`src/rtl/scaled_window_timing_if.sv`:
```
// Raster bundle between the HDMI raster generator and the scaled window
// timing block: raster position and frame size in, window/fetch/lock status out.
interface scaled_window_timing_if;
    // There is no valid/ready handshake on this bundle. Every input is sampled
    // on every pxlClk edge. Every output is a registered level or a one-cycle
    // pulse that the consumer must take in the cycle it is asserted.
    logic [11:0] cx;
    logic [10:0] cy;
    logic [11:0] frameWidth;
    logic [10:0] frameHeight;
    logic        sameLine;
    logic        newFrameIn;

    logic        drawWin;
    logic        cacheUpdate;
    logic        nextLine;
    logic [7:0]  curPxl;
    logic [2:0]  gridXCnt;
    logic [2:0]  lineCnt;
    logic        hdmiEnable;
    logic        locked;
    logic        resyncPulse;

    // Raster side: drives position and frame size, consumes timing and lock status.
    modport master (
        output cx, cy, frameWidth, frameHeight, sameLine, newFrameIn,
        input  drawWin, cacheUpdate, nextLine, curPxl, gridXCnt, lineCnt,
        input  hdmiEnable, locked, resyncPulse
    );

    // Timing block side.
    modport slave (
        input  cx, cy, frameWidth, frameHeight, sameLine, newFrameIn,
        output drawWin, cacheUpdate, nextLine, curPxl, gridXCnt, lineCnt,
        output hdmiEnable, locked, resyncPulse
    );
endinterface

```
`src/rtl/scaled_window_timing.sv`:
```
// Timing and fetch sequencer for the integer-upscaled GBA window centred in
// the HDMI raster, plus a frame-lock FSM that gates the HDMI core and asks for
// a resync when the GBA frame strobe drifts or disappears.
module scaled_window_timing #(
    parameter int SRC_W          = 240,
    parameter int SRC_H          = 160,
    parameter int SCALE_X        = 4,
    parameter int SCALE_Y        = 4,
    parameter int FRAME_W        = 1280,
    parameter int FRAME_H        = 720,
    parameter int FETCH_LEAD     = 3,
    parameter int RESYNC_MISSES  = 2,
    parameter int TIMEOUT_FRAMES = 3
) (
    input  logic                   pxlClk,
    input  logic                   rst,
    scaled_window_timing_if.slave  bus
);
    // Window geometry, fixed at elaboration.
    localparam int X_START = (FRAME_W - SCALE_X * SRC_W) / 2;
    localparam int Y_START = (FRAME_H - SCALE_Y * SRC_H) / 2;
    localparam int X_STOP  = X_START + SCALE_X * SRC_W;
    localparam int Y_STOP  = Y_START + SCALE_Y * SRC_H;

    localparam logic [11:0] XSTART_C   = 12'(X_START);
    localparam logic [11:0] XSTOP_C    = 12'(X_STOP);
    localparam logic [11:0] FETCH_LO_C = 12'(X_START - FETCH_LEAD);
    localparam logic [11:0] FETCH_HI_C = 12'(X_STOP - FETCH_LEAD);
    localparam logic [10:0] YSTART_C   = 11'(Y_START);
    localparam logic [10:0] YSTOP_C    = 11'(Y_STOP);
    localparam logic [10:0] YSTART_M1  = 11'(Y_START - 1);
    localparam logic [2:0]  SX_MAX     = 3'(SCALE_X - 1);
    localparam logic [2:0]  SY_MAX     = 3'(SCALE_Y - 1);
    localparam logic [7:0]  PXL_MAX    = 8'(SRC_W - 1);
    localparam logic [3:0]  MISS_LIM   = 4'(RESYNC_MISSES);
    localparam logic [3:0]  TO_LIM     = 4'(TIMEOUT_FRAMES);

    // The window must fit in the frame with room for the fetch lead.
    if (X_START < 0 || Y_START < 0 || X_START < FETCH_LEAD) begin : g_bad_geometry
        $error("scaled_window_timing: window does not fit the frame with the fetch lead");
    end
    if (SCALE_X < 1 || SCALE_X > 8 || SCALE_Y < 1 || SCALE_Y > 8) begin : g_bad_scale
        $error("scaled_window_timing: scale factors must be 1..8");
    end
    if (RESYNC_MISSES < 1 || RESYNC_MISSES > 15 ||
        TIMEOUT_FRAMES < 1 || TIMEOUT_FRAMES > 15) begin : g_bad_lock
        $error("scaled_window_timing: lock limits must be 1..15");
    end

    typedef enum logic {
        ST_UNLOCKED = 1'b0,
        ST_LOCKED   = 1'b1
    } state_t;

    // Raster decodes.
    logic in_x, in_y, at_xstop, line_end, frame_end, on_time, frame_edge;

    assign in_x       = (bus.cx >= XSTART_C) && (bus.cx < XSTOP_C);
    assign in_y       = (bus.cy >= YSTART_C) && (bus.cy < YSTOP_C);
    assign at_xstop   = (bus.cx == XSTOP_C);
    assign line_end   = (bus.cx == bus.frameWidth - 12'd1);
    assign frame_end  = line_end && (bus.cy == bus.frameHeight - 11'd1);
    assign on_time    = (bus.cy == YSTART_M1) || (bus.cy == YSTART_C);

    // Datapath registers.
    logic       draw_q, draw_d;
    logic       cache_q, cache_d;
    logic       next_line_q, next_line_d;
    logic [2:0] grid_q, grid_d;
    logic [2:0] phase_q, phase_d;
    logic [7:0] cur_q, cur_d;
    logic [2:0] line_cnt_q, line_cnt_d;

    // Lock FSM registers.
    state_t     state_q, state_d;
    logic [3:0] miss_q, miss_d;
    logic [3:0] frame_q, frame_d;
    logic       resync_q, resync_d;
    logic       nf_q;
    logic [3:0] miss_inc, frame_inc;

    assign frame_edge = bus.newFrameIn && !nf_q;
    assign miss_inc   = miss_q + 4'd1;
    assign frame_inc  = frame_q + 4'd1;

    // Next values of the window, subpixel-phase, fetch and line counters.
    always_comb begin
        draw_d      = in_x && in_y;
        cache_d     = at_xstop;
        next_line_d = at_xstop && !bus.sameLine && in_y && (line_cnt_q == SY_MAX);

        grid_d = grid_q + 3'd1;
        if (bus.cx == XSTART_C || grid_q == SX_MAX) begin
            grid_d = 3'd0;
        end

        // The fetch counter runs FETCH_LEAD cycles ahead of the window so the
        // line cache has the pixel ready when drawing reaches it.
        phase_d = phase_q;
        cur_d   = cur_q;
        if (bus.cx <= FETCH_LO_C || bus.cx > FETCH_HI_C) begin
            phase_d = 3'd0;
            cur_d   = 8'd0;
        end else if (phase_q == SX_MAX) begin
            phase_d = 3'd0;
            if (cur_q != PXL_MAX) begin
                cur_d = cur_q + 8'd1;
            end
        end else begin
            phase_d = phase_q + 3'd1;
        end

        line_cnt_d = line_cnt_q;
        if (line_end) begin
            if (bus.cy == bus.frameHeight - 11'd1) begin
                line_cnt_d = 3'd0;
            end else if (line_cnt_q == SY_MAX) begin
                line_cnt_d = 3'd0;
            end else if (bus.cy >= YSTART_C) begin
                line_cnt_d = line_cnt_q + 3'd1;
            end
        end
    end

    // Datapath register bank.
    always_ff @(posedge pxlClk or negedge rst) begin
        if (!rst) begin
            draw_q      <= 1'b0;
            cache_q     <= 1'b0;
            next_line_q <= 1'b0;
            grid_q      <= 3'd0;
            phase_q     <= 3'd0;
            cur_q       <= 8'd0;
            line_cnt_q  <= 3'd0;
        end else begin
            draw_q      <= draw_d;
            cache_q     <= cache_d;
            next_line_q <= next_line_d;
            grid_q      <= grid_d;
            phase_q     <= phase_d;
            cur_q       <= cur_d;
            line_cnt_q  <= line_cnt_d;
        end
    end

    // Lock FSM state register, its counters, strobe delay and resync pulse.
    always_ff @(posedge pxlClk or negedge rst) begin
        if (!rst) begin
            state_q  <= ST_UNLOCKED;
            miss_q   <= 4'd0;
            frame_q  <= 4'd0;
            resync_q <= 1'b0;
            nf_q     <= 1'b0;
        end else begin
            state_q  <= state_d;
            miss_q   <= miss_d;
            frame_q  <= frame_d;
            resync_q <= resync_d;
            nf_q     <= bus.newFrameIn;
        end
    end

    // Lock FSM next state: a strobe edge beats a simultaneous frame wrap.
    always_comb begin
        state_d = state_q;
        miss_d  = miss_q;
        frame_d = frame_q;
        case (state_q)
            ST_UNLOCKED: begin
                if (frame_edge) begin
                    state_d = ST_LOCKED;
                    miss_d  = 4'd0;
                    frame_d = 4'd0;
                end
            end
            ST_LOCKED: begin
                if (frame_edge) begin
                    frame_d = 4'd0;
                    if (on_time) begin
                        miss_d = 4'd0;
                    end else if (miss_inc >= MISS_LIM) begin
                        state_d = ST_UNLOCKED;
                        miss_d  = 4'd0;
                    end else begin
                        miss_d = miss_inc;
                    end
                end else if (frame_end) begin
                    if (frame_inc >= TO_LIM) begin
                        state_d = ST_UNLOCKED;
                        frame_d = 4'd0;
                    end else begin
                        frame_d = frame_inc;
                    end
                end
            end
            default: state_d = ST_UNLOCKED;
        endcase
        resync_d = (state_q == ST_LOCKED) && (state_d == ST_UNLOCKED);
    end

    // Lock FSM outputs; locked is the FSM state itself.
    always_comb begin
        bus.hdmiEnable = 1'b0;
        bus.locked     = 1'b0;
        if (state_q == ST_LOCKED) begin
            bus.hdmiEnable = 1'b1;
            bus.locked     = 1'b1;
        end
    end

    assign bus.drawWin     = draw_q;
    assign bus.cacheUpdate = cache_q;
    assign bus.nextLine    = next_line_q;
    assign bus.curPxl      = cur_q;
    assign bus.gridXCnt    = grid_q;
    assign bus.lineCnt     = line_cnt_q;
    assign bus.resyncPulse = resync_q;

endmodule

```
`src/flat_wrapper.sv`:
```
// flat-port wrapper written by rule: the top's interface ports become plain ports
module scaled_window_timing_flat 
#(
    parameter int SRC_W          = 240,
    parameter int SRC_H          = 160,
    parameter int SCALE_X        = 4,
    parameter int SCALE_Y        = 4,
    parameter int FRAME_W        = 1280,
    parameter int FRAME_H        = 720,
    parameter int FETCH_LEAD     = 3,
    parameter int RESYNC_MISSES  = 2,
    parameter int TIMEOUT_FRAMES = 3
)
  (pxlClk, rst, bus_cx, bus_cy, bus_frameWidth, bus_frameHeight, bus_sameLine, bus_newFrameIn, bus_drawWin, bus_cacheUpdate, bus_nextLine, bus_curPxl, bus_gridXCnt, bus_lineCnt, bus_hdmiEnable, bus_locked, bus_resyncPulse);
  scaled_window_timing_if bus_i ();
  input  logic pxlClk;
  input  logic rst;
  input wire logic [$bits(bus_i.cx)-1:0] bus_cx;
  input wire logic [$bits(bus_i.cy)-1:0] bus_cy;
  input wire logic [$bits(bus_i.frameWidth)-1:0] bus_frameWidth;
  input wire logic [$bits(bus_i.frameHeight)-1:0] bus_frameHeight;
  input wire logic [$bits(bus_i.sameLine)-1:0] bus_sameLine;
  input wire logic [$bits(bus_i.newFrameIn)-1:0] bus_newFrameIn;
  output wire logic [$bits(bus_i.drawWin)-1:0] bus_drawWin;
  output wire logic [$bits(bus_i.cacheUpdate)-1:0] bus_cacheUpdate;
  output wire logic [$bits(bus_i.nextLine)-1:0] bus_nextLine;
  output wire logic [$bits(bus_i.curPxl)-1:0] bus_curPxl;
  output wire logic [$bits(bus_i.gridXCnt)-1:0] bus_gridXCnt;
  output wire logic [$bits(bus_i.lineCnt)-1:0] bus_lineCnt;
  output wire logic [$bits(bus_i.hdmiEnable)-1:0] bus_hdmiEnable;
  output wire logic [$bits(bus_i.locked)-1:0] bus_locked;
  output wire logic [$bits(bus_i.resyncPulse)-1:0] bus_resyncPulse;
  assign bus_i.cx = bus_cx;
  assign bus_i.cy = bus_cy;
  assign bus_i.frameWidth = bus_frameWidth;
  assign bus_i.frameHeight = bus_frameHeight;
  assign bus_i.sameLine = bus_sameLine;
  assign bus_i.newFrameIn = bus_newFrameIn;
  assign bus_drawWin = bus_i.drawWin;
  assign bus_cacheUpdate = bus_i.cacheUpdate;
  assign bus_nextLine = bus_i.nextLine;
  assign bus_curPxl = bus_i.curPxl;
  assign bus_gridXCnt = bus_i.gridXCnt;
  assign bus_lineCnt = bus_i.lineCnt;
  assign bus_hdmiEnable = bus_i.hdmiEnable;
  assign bus_locked = bus_i.locked;
  assign bus_resyncPulse = bus_i.resyncPulse;
  scaled_window_timing #(.SRC_W(SRC_W), .SRC_H(SRC_H), .SCALE_X(SCALE_X), .SCALE_Y(SCALE_Y), .FRAME_W(FRAME_W), .FRAME_H(FRAME_H), .FETCH_LEAD(FETCH_LEAD), .RESYNC_MISSES(RESYNC_MISSES), .TIMEOUT_FRAMES(TIMEOUT_FRAMES)) u_core (.pxlClk(pxlClk), .rst(rst), .bus(bus_i));
endmodule
```
`config.mk`:
```
export PLATFORM = ihp-sg13g2
export DESIGN_NAME = scaled_window_timing_flat
export DESIGN_NICKNAME = d
export VERILOG_FILES = /design/src/rtl/scaled_window_timing_if.sv /design/src/rtl/scaled_window_timing.sv /design/src/flat_wrapper.sv
export SDC_FILE = /design/constraint.sdc
export NUM_CORES = 1
export LEC_CHECK = 0
export BUFFER_PORTS_ARGS = -buffer_cell sg13g2_buf_2
export CORE_MARGIN = 20
export CORE_UTILIZATION = 58
export CTS_BUF_LIST = sg13g2_buf_4
export CTS_CLUSTER_DIAMETER = 150
export DETAILED_ROUTE_END_ITERATION = 6
export PLACE_DENSITY = 0.95
export SLEW_MARGIN = 20
export SYNTH_ARGS = -nofsm -noshare
export SYNTH_HDL_FRONTEND = slang
export SYNTH_SLANG_ARGS = --single-unit
```
`constraint.sdc`:
```
create_clock -name pxlClk -period 2.3 [get_ports pxlClk]
set_clock_uncertainty 0.2 [all_clocks]
set_input_delay 0 -clock pxlClk [delete_from_list [all_inputs] [get_ports pxlClk]]
set_output_delay 0 -clock pxlClk [all_outputs]
set_load 0.05 [all_outputs]
```
==> results of run 1 <==
==> area by class of cell <==
cell class              instances  area share, %
multi-input cells             205           47.6
flip-flops and latches         26           28.1
repair buffers                 89           20.2
inverters                      19           2.28
clock buffers                   5           1.60
clock inverters                 2          0.240
==> layout by cell type, fill, tap and decap left out, drive strengths merged, types with 3 or more instances in the layout <==
cell	instances
nand3	11
dlygate4sd3	16
nand2	19
or2	5
and4	4
xnor2	21
nor3	11
o21ai	17
inv	21
nor2b	12
mux2	6
a21oi	13
nand4	10
and2	4
buf	78
nand2b	3
or3	3
nor2	29
nand3b	7
dfrbpq	26
a22oi	5
xor2	8
nor4	10
==> metal layers <==
metal   vias up  share of wire [%]
Metal1     1093                  -
Metal2      937                 54
Metal3       74                 41
Metal4        0                5.2
Metal5        -                  0
==> sequential cells by signal (all words and copies together), names as in the netlist <==
signal and count:
u_core.frame_q 2, u_core.bus.lineCnt 3, u_core.bus.resyncPulse 1, u_core.bus.cacheUpdate 1, u_core.bus.gridXCnt 3, u_core.miss_q 1
u_core.bus.nextLine 1, u_core.nf_q 1, u_core.phase_q 3, u_core.state_q 1, u_core.bus.curPxl 8, u_core.bus.drawWin 1
==> cells by family (layout without fill, tap and decap cells) <==
| logic type | count (synthesis) | in the layout | share of synthesized area (%) |
|---|---|---|---|
| simple gates | 131 | 131 | 35.2 |
| compound gates | 39 | 39 | 10.7 |
| xor+xnor | 29 | 29 | 11.9 |
| flops | 26 | 26 | 35.9 |
| buf+inv | 21 | 115 | 3.32 |
| mux | 6 | 6 | 3.07 |
==> path summary, 6_finish.rpt <==
path	from	endpoint	slack [ps]	cells past startpoint
min in group asynchronous	rst	u_core.bus.cacheUpdate$_DFF_PN0_	210	2
worst max register to register	u_core.bus.lineCnt[0]$_DFFE_PN0P_	u_core.bus.nextLine$_DFF_PN0_	510	5
worst max-delay path	bus_cy[6]	u_core.bus.drawWin$_DFF_PN0_	200	9
worst min-delay path	bus_frameHeight[7]	u_core.frame_q[1]$_DFFE_PN0P_	10	5
max in group asynchronous	rst	u_core.bus.resyncPulse$_DFF_PN0_	1180	4
worst min register to register	u_core.phase_q[2]$_DFF_PN0_	u_core.phase_q[2]$_DFF_PN0_	80	2
==> worst register-to-register path: cells and delay by family (launching register included) <==
family                 cells  stage delay (ps)
AND/OR/NAND/NOR            3              420
buffers and inverters      2              810
flip-flops                 1              240
==> power by group through the flow <==
stage	logic, uW	clock network (uW)	registers (uW)
after floorplan	82.5	0	661
after global placement	171	0	645
after detailed placement	176	0	645
after CTS	188	178	637
after global routing	207	193	637
final	191	172	637
==> per-stage QoR <==
step	util [%]	setup slack (ps)	power (uW)	instances	cell area, um^2
finish	81.2	199	1000	346	4540
detailed placement	75.0	464	821	323	4190
floorplan	-	760	743	252	3550
CTS	81.2	256	1000	346	4540
global route	81.2	120	1040	346	4540
global placement	75.0	545	817	323	4190
==> repair_timing <==
action / in CTS / in global routing
endpoints found under the hold margin: 20 / 0
endpoints found under the setup margin: 0 / 0
resized for setup: 0 / 0
setup buffers: 0 / 0
hold buffers: 16 / 0
==> flow_metrics.tcl, run 1 <==
set metrics [dict create \
    initial_core_util_pct 63.6 \
    p_sw_share_pct 20.6 \
    max_freq_mhz 476 \
    critPathSlowestCell "dlygate4sd3_1" \
    fin_crit_sh_pct 91.3 \
    fin_setup_tns_ps 0 \
    postRouteAntennaNets 0 \
    rows 19 \
    vias_per_cell 6.08 \
    path_delay_family "buffers and inverters" \
    tap_cells 0 \
    powerDensity_nw_per_um2 221 \
    clock_power_share_pct 17.2 \
    fp.dieW_um 118 \
    post_drt_wl_per_cell_um 23.8 \
    syn_avg_cell_area_um2 14.1 \
    top_usage_layer "Metal2" \
    yosys_most_used_dff "dfrbpq_1" \
    power_leakage_uw 0.0953 \
    hold_violations 0 \
    clk_latency_ps 190 \
    n_fill_cell 234 \
    max_slew_margin_pct 85.7 \
    ys_seq_area_share_pct 35.9 \
    fp.coreArea_um2 5580 \
    grt_pass1_vias 2173 \
    metal2_usage_pct 22.1 \
    io_buffers 69 \
    vias 2104 \
    antenna_found_initial 0 \
    wirelength_metal2_um 4440 \
    gp_congestion 0.561 \
    worstSetupPathType "input pin to register" \
    cpPeakStageDelay_ps 420 \
    grt_pass1_wl_um 13200 \
    syn2layout_area_growth_pct 27.7 \
    hold_class "input pin to register" \
    synth_seq_cells 26 \
    yosysUniqueCellTypes 32 \
    synth_top_cell_by_area "dfrbpq_1" \
    grt_usage_pct 8.32 \
    ios 70 \
    rsz0062_at_grt "no" \
    synth_area_um2 3550 \
    clk_pin_slew_ps 50 \
    seqPwrFrac_pct 63.7 \
    route.detailed.drc 0 \
    finalSetupViolCount 0 \
    synth.area.top_cells "dfrbpq_1, xnor2_1, nor2_1, o21ai_1, nand2_1" \
    dr.pass1.iters 4 \
    drtIter0Drc 132 \
    syn_nets 302 \
    dr_wl_metal4_um 426 \
    slew_violations 0 \
    routed_wl_um 8240 \
    multiInputGateArea_um2 2160 \
    grtUsagemetal3_pct 12.0 \
    synth_most_common_cell "nor2_1" \
    synth_warnings 1 \
    required_ps 2180 \
    hpwl_um 6320 \
    cp_num_buf_inv 5 \
    status "finished, final reports clean" \
    path_common_cell "dlygate4sd3_1" \
    cts_tree "done" \
    p_int_uw 795 \
    end_kind "register" \
    fp.dieH_um 118 \
    cts_buffers 5 \
    worstSetupStartpointType "input pin" \
    drive_gt1_share_pct 23.4 \
    htreeDepth 2 \
    nets 396 \
    overflow 0 \
    use_metal4_pct 0.475 \
    min_period_ps 2100 \
    yosysTopAreaCellShare_pct 35.9 \
    cts.sinks 26 \
    antenna_cells 0 \
    whs_ps 13.9 \
    crit_path_cell_trace "dlygate4sd3_1, buf_2, nor2b_1, a21oi_1, dlygate4sd3_1, o21ai_1, dlygate4sd3_1, a21oi_1, dlygate4sd3_1" \
    netSwitchingPower_uw 206 \
    p_comb_share_pct 19.1 \
    dieArea_um2 14000 \
    max-cap-violations 0 \
    drv_fanout 0 \
    synthTopCellsByCount "nor2_1, dfrbpq_1, xnor2_1" \
    grt_max_degree 9 \
    root_buffer "buf_4" \
    ctsLongestPathBuffers 2 \
    final-seq-area_um2 1270 \
    worstMarginPinSlew_ps 359 \
    metal3_length_um 3370 \
    cp.arrival_ps 1980 \
    crit_fanout 3 \
    netlist_instances 252 \
    peakVddDrop_v 0.00113 \
]
No activity file was read; power rests on OpenSTA's default activity.
==> run 2, diff against run 1 <==
--- a/config.mk
+++ b/config.mk
@@ -5,6 +5,7 @@
 export SDC_FILE = /design/constraint.sdc
 export NUM_CORES = 1
 export LEC_CHECK = 0
+export ABC_AREA = 1
 export BUFFER_PORTS_ARGS = -buffer_cell sg13g2_buf_2
 export CORE_MARGIN = 20
 export CORE_UTILIZATION = 58
==> run 2 against run 1 <==
- register-to-register slack improved by 280 ps
- non-clock buffer count decreased by 2
- synthesized cell count increased by 25%
- count of clock-buffer cells in the layout unchanged
- synthesized area increased by 5.3%
- die area increased by 3.5%
- utilization decreased by 3.4 points
- sequential power increased by 3%
- final cell count increased by 18%
- critical path type unchanged
==> flow_metrics.tcl, run 2 <==
set metrics [dict create \
    slew_violations 0 \
    fin_util_pct 77.8 \
    drive_gt1_share_pct 21.3 \
    seqPwrFrac_pct 62.8 \
    final_cell_mix "nand2_1, buf_2, inv_1" \
    worstSetupPathType "input pin to register" \
    syn_avg_cell_area_um2 11.8 \
    route.detailed.drc 0 \
    cp.arrival_ps 1790 \
    critical_path_depth 8 \
    p_total_uw 1040 \
    hold_class "input pin to register" \
    rr_worst_depth 14 \
    critPathSlowestCell "dlygate4sd3_1" \
    hold_violations 0 \
    yosysTopAreaCellShare_pct 34.1 \
    cpPeakStageDelay_ps 390 \
    tap_cells 0 \
    path_delay_family "buffers and inverters" \
    routed_wl_um 8100 \
    syn_nets 366 \
    vias 2226 \
    postRouteAntennaNets 0 \
    required_ps 2180 \
    clock_power_share_pct 16.7 \
    fin_ws_ps 388 \
    place_area_um2 4390 \
    clk_latency_ps 190 \
    ios 70 \
    max-cap-violations 0 \
    synth_warnings 1 \
    dieArea_um2 14500 \
    p_int_uw 819 \
    grt_pass1_vias 2206 \
    path_common_cell "dlygate4sd3_1" \
    postCtsHoldBufs 13 \
    io_buffers 69 \
    min_period_ps 1910 \
    synth_seq_cells 26 \
    fp.dieH_um 120 \
    netSwitchingPower_uw 222 \
    grt_pass1_wl_um 13100 \
    end_kind "register" \
    min_path_cells 6 \
    synthTopCellsByCount "nand2_1, inv_1, nor2_1" \
    postLayoutCellArea_um2 4690 \
    ys_seq_area_share_pct 34.1 \
    fp.dieW_um 120 \
    synth_area_um2 3740 \
    powerDensity_nw_per_um2 222 \
    worstSetupStartpointType "input pin" \
    postCtsSetupRepairBufs 0 \
    rsz0062_at_grt "no" \
    overflow 0 \
    fin_crit_sh_pct 83.1 \
    final_common_cell "nand2_1" \
    largest_reg_flops 8 \
    hpwl_um 6720 \
    p_sw_share_pct 21.4 \
    drv_fanout 0 \
    antenna_found_initial 0 \
    antenna_cells 0 \
    gp_congestion 0.571 \
    finalSetupViolCount 0 \
    root_buffer "buf_4" \
    clk_pin_slew_ps 50 \
    grt_usage_pct 7.98 \
    cp_num_buf_inv 5 \
    peakVddDrop_v 0.00149 \
    post_drt_wl_per_cell_um 19.8 \
    yosysUniqueCellTypes 25 \
    status "finished, final reports clean" \
    drtIter0Drc 108 \
    cts.sinks 26 \
    place_ws_ps 532 \
    syn2layout_area_growth_pct 25.4 \
    initial_core_util_pct 62.0 \
    ctsLongestPathBuffers 2 \
    vias_per_cell 5.44 \
    crit_path_cell_trace "dlygate4sd3_1, buf_2, a21oi_1, dlygate4sd3_1, nand2_1, dlygate4sd3_1, a21oi_1, dlygate4sd3_1" \
    cts_tree "done" \
    power_leakage_uw 0.116 \
    yosys_most_used_dff "dfrbpq_1" \
    fin_setup_tns_ps 0 \
    cts_resized 0 \
    max_slew_margin_pct 89.0 \
    dr.pass1.iters 4 \
    synth.area.top_cells "dfrbpq_1, nand2_1, xnor2_1, inv_1, nor2_1" \
    htreeDepth 2 \
    crit_fanout 3 \
    cts_buffers 5 \
    fp.coreArea_um2 6020 \
    p_comb_share_pct 20.5 \
    grt_max_degree 8 \
    netlist_instances 316 \
    rows 20 \
    synth_most_common_cell "nand2_1" \
    nets 459 \
    max_freq_mhz 523 \
    synth_top_cell_by_area "dfrbpq_1" \
    worstMarginPinSlew_ps 277 \
]
-- run 2: cell count changes in the layout (fill, tap and decap cells not counted), moves of 5 or more --
cell	previous run	this run
xor2_1	8	2
nand3b_1	7	2
nor4_1	8	2
a21oi_1	13	5
nand3_1	11	24
nand2_1	18	75
nor2_2	0	6
inv_1	21	51
o21ai_1	17	9
mux2_1	6	0
nand2b_1	3	8
nor3_1	10	19
-- run 2: worst min-delay path, delay by kind of cell --
family / cells / cell delay [ps]
buf+inv: 2 / 120
simple gates: 2 / 120
xor+xnor: 1 / 90
compound gates: 1 / 70
-- run 2: worst paths after layout --
kind                                                   from                           endpoint  slack, ps
worst max-delay path                             bus_cy[10]       u_core.bus.drawWin$_DFF_PN0_        390
max in group asynchronous                               rst   u_core.bus.curPxl[2]$_DFFE_PN0P_       1280
min in group asynchronous                               rst           u_core.state_q$_DFF_PN0_        190
worst max register to register  u_core.phase_q[0]$_DFF_PN0_   u_core.bus.curPxl[7]$_DFFE_PN0P_        790
worst min-delay path                              bus_cx[9]  u_core.bus.lineCnt[0]$_DFFE_PN0P_         20
worst min register to register  u_core.phase_q[0]$_DFF_PN0_        u_core.phase_q[0]$_DFF_PN0_         80
-- run 2: routing by layer --
metal / track usage (%) / part of all wire [%] / routed length [um]
Metal2: 21.7 / 57 / 4600
Metal3: 11.6 / 40 / 3210
Metal4: 0 / 3.7 / 296
Metal5: 0 / 0 / 0
-- run 2: cell type report --
class,instances,area [um^2]
clock buffers,5,72.6
clock inverters,2,10.9
fillers,267,1340
inverters,49,267
multi-input cells,240,2190
flip-flops and latches,26,1270
repair buffers,87,875
-- run 2: stage by stage --
step,instances,hold slack [ps]
2_1_floorplan,316,-168
3_3_place_gp,389,-102
3_5_place_dp,389,-97.8
4_1_cts,409,13.6
5_1_grt,409,32.3
6_report,409,19.9
-- run 2: kinds of logic after synthesis --
logic type | Yosys count | share of synthesized area [%]
and+or+nand+nor | 198 | 44.8
DFF | 26 | 34.1
AOI/OAI and AO/OA | 20 | 5.24
xor gates and xnor gates | 22 | 8.54
buffers and inverters | 50 | 7.33
-- run 2: power groups by stage --
stage	clock network, uW	registers [uW]	logic [uW]
floorplan	0	675	108
global placement	0	661	193
detailed placement	0	661	199
CTS	176	653	211
global route	192	655	234
finish	174	654	214
==> run 3, diff against run 2 <==
--- a/config.mk
+++ b/config.mk
@@ -8,11 +8,11 @@
 export ABC_AREA = 1
 export BUFFER_PORTS_ARGS = -buffer_cell sg13g2_buf_2
 export CORE_MARGIN = 20
-export CORE_UTILIZATION = 58
+export CORE_UTILIZATION = 49
 export CTS_BUF_LIST = sg13g2_buf_4
 export CTS_CLUSTER_DIAMETER = 150
 export DETAILED_ROUTE_END_ITERATION = 6
-export PLACE_DENSITY = 0.95
+export PLACE_DENSITY = 0.89
 export SLEW_MARGIN = 20
 export SYNTH_ARGS = -nofsm -noshare
 export SYNTH_HDL_FRONTEND = slang
==> constraint.sdc (replaced) <==
create_clock -name pxlClk -period 1.7 [get_ports pxlClk]
set_clock_uncertainty 0.2 [all_clocks]
set_input_delay 0 -clock pxlClk [delete_from_list [all_inputs] [get_ports pxlClk]]
set_output_delay 0 -clock pxlClk [all_outputs]
set_load 0.05 [all_outputs]
==> run 3 against run 2 <==
- worst setup slack worse by 300 ps
- largest cell class unchanged
- the run now ends with negative hold slack unresolved
- largest power group unchanged
- die area increased by 12%
- utilization shrank 12 points
==> flow_metrics.tcl, run 3 (same netlist as run 2, synthesis figures left out) <==
set metrics [dict create \
    reg2reg_from "u_core.phase_q[0]$_DFF_PN0_" \
    p_sw_share_pct 21.8 \
    fin_setup_tns_ps 0 \
    vias 2194 \
    worstSetupStartpointType "input pin" \
    whs_ps -16.8 \
    post_drt_wl_per_cell_um 19.6 \
    violations "negative hold slack" \
    min_from "bus_cx[9]" \
    ios 70 \
    tap_cells 0 \
    clk_pin_slew_ps 50 \
    largest_reg_flops 8 \
    fp.coreArea_um2 7220 \
    max_slew_margin_pct 90.7 \
    grtUsagemetal3_pct 9.65 \
    p_int_uw 1110 \
    vias_per_cell 5.31 \
    slew_violations 0 \
    seqPwrFrac_pct 62.2 \
    critical_path_depth 7 \
    fin_crit_sh_pct 94.8 \
    peakVddDrop_v 0.00170 \
    root_buffer "buf_4" \
    netSwitchingPower_uw 310 \
    fp.dieW_um 127 \
    cts_buffers 5 \
    worstMarginPinSlew_ps 233 \
    cpPeakStageDelay_ps 420 \
    powerDensity_nw_per_um2 298 \
    metal2_usage_pct 20.3 \
    top_usage_layer "Metal2" \
    min_path_cells 6 \
    syn2layout_area_growth_pct 27.9 \
    path_delay_family "buffers and inverters" \
    hold_violations 2 \
    cp.arrival_ps 1490 \
    startpoint "bus_cx[11]" \
    grt_pass1_wl_um 13100 \
    initial_core_util_pct 51.7 \
    min_period_ps 1610 \
    p_comb_share_pct 20.8 \
    dieArea_um2 16200 \
    fp.dieH_um 127 \
    hpwl_um 6590 \
    critPathSlowestCell "dlygate4sd3_1" \
    route.detailed.drc 0 \
    cts_tree "done" \
    clock_power_share_pct 17.0 \
    power_leakage_uw 0.179 \
    drtIter0Drc 103 \
    ctsLongestPathBuffers 2 \
    dr.pass1.iters 4 \
    drv_fanout 0 \
    clk_latency_ps 200 \
    crit_fanout 3 \
    status "finished with violations" \
    finalSetupViolCount 0 \
    end_kind "register" \
    rr_worst_depth 14 \
    grt_usage_pct 7.14 \
    grt_pass1_vias 2143 \
    path_common_cell "dlygate4sd3_1" \
    max_freq_mhz 620 \
    drive_gt1_share_pct 22.5 \
    rsz0062_at_grt "yes" \
    nets 463 \
    crit_path_cell_trace "buf_2, dlygate4sd3_1, nor2_1, dlygate4sd3_1, a22oi_1, dlygate4sd3_1, a21oi_1" \
    gp_congestion 0.551 \
    cp_num_buf_inv 4 \
    antenna_found_initial 0 \
    final_common_cell "nand2_1" \
    htreeDepth 2 \
    worstSetupPathType "input pin to register" \
    max-cap-violations 0 \
    hold_class "input pin to register" \
    rows 22 \
    io_buffers 69 \
    antenna_cells 0 \
    routed_wl_um 8090 \
    overflow 0 \
    n_fill_cell 385 \
    postLayoutCellArea_um2 4780 \
    use_metal4_pct 0 \
    cts.sinks 26 \
    final_cell_mix "nand2_1, buf_2, inv_1" \
    place_area_um2 4390 \
    grt_max_degree 9 \
    postRouteAntennaNets 0 \
    required_ps 1570 \
]
[run 3: metal layers]
layer,wire length [um],vias to the layer above
Metal3,3050,39
Metal4,179,0
Metal2,4860,936
Metal1,-,1219
Metal5,0,-
[run 3: cell type report]
cell class              count  area, um^2  share of cell area, %
flip-flops and latches     26        1270                   26.7
clock inverters             2        10.9                  0.228
clock buffers               5        72.6                   1.52
inverters                  49         267                   5.58
multi-input cells         240        2220                   46.4
repair buffers             91         940                   19.7
[run 3: tightest hold or removal path, delay by kind of cell]
kind | cells | cell delay (ps)
buffers and inverters | 2 | 110
and+or+nand+nor | 2 | 100
xor gates and xnor gates | 1 | 90
AOI/OAI and AO/OA | 1 | 60
[run 3: metrics by stage]
stage	std cells	power [uW]	util, %	setup WS (ps)
after floorplan	316	1060	-	204
after global placement	389	1150	60.8	44.3
after detailed placement	389	1170	60.8	-42.3
after CTS	412	1420	65.6	49.2
after global routing	413	1480	66.1	-14.2
final	413	1420	66.1	87.7
[run 3: path summary, 6_finish.rpt]
check                                                         end  slack, ps
worst max register to register   u_core.bus.curPxl[7]$_DFFE_PN0P_        190
worst max-delay path                 u_core.bus.drawWin$_DFF_PN0_         90
max in group asynchronous        u_core.bus.curPxl[1]$_DFFE_PN0P_        800
worst min-delay path            u_core.bus.lineCnt[0]$_DFFE_PN0P_        -20
worst min register to register        u_core.phase_q[0]$_DFF_PN0_         80
min in group asynchronous        u_core.bus.curPxl[5]$_DFFE_PN0P_        210
[run 3: timing repair]
action                     in CTS  in global routing
setup endpoints to repair       0                 13
hold endpoints to repair       11                  1
setup buffers                   0                  1
hold buffers                   16                  2
resized for setup               0                  7
[run 3: power by group through the flow]
stage / combinational, uW / sequential, uW / clock (uW)
floorplan: 146 / 914 / 0
global placement: 261 / 894 / 0
detailed placement: 270 / 896 / 0
CTS: 288 / 884 / 249
global route: 324 / 886 / 269
finish: 296 / 884 / 242
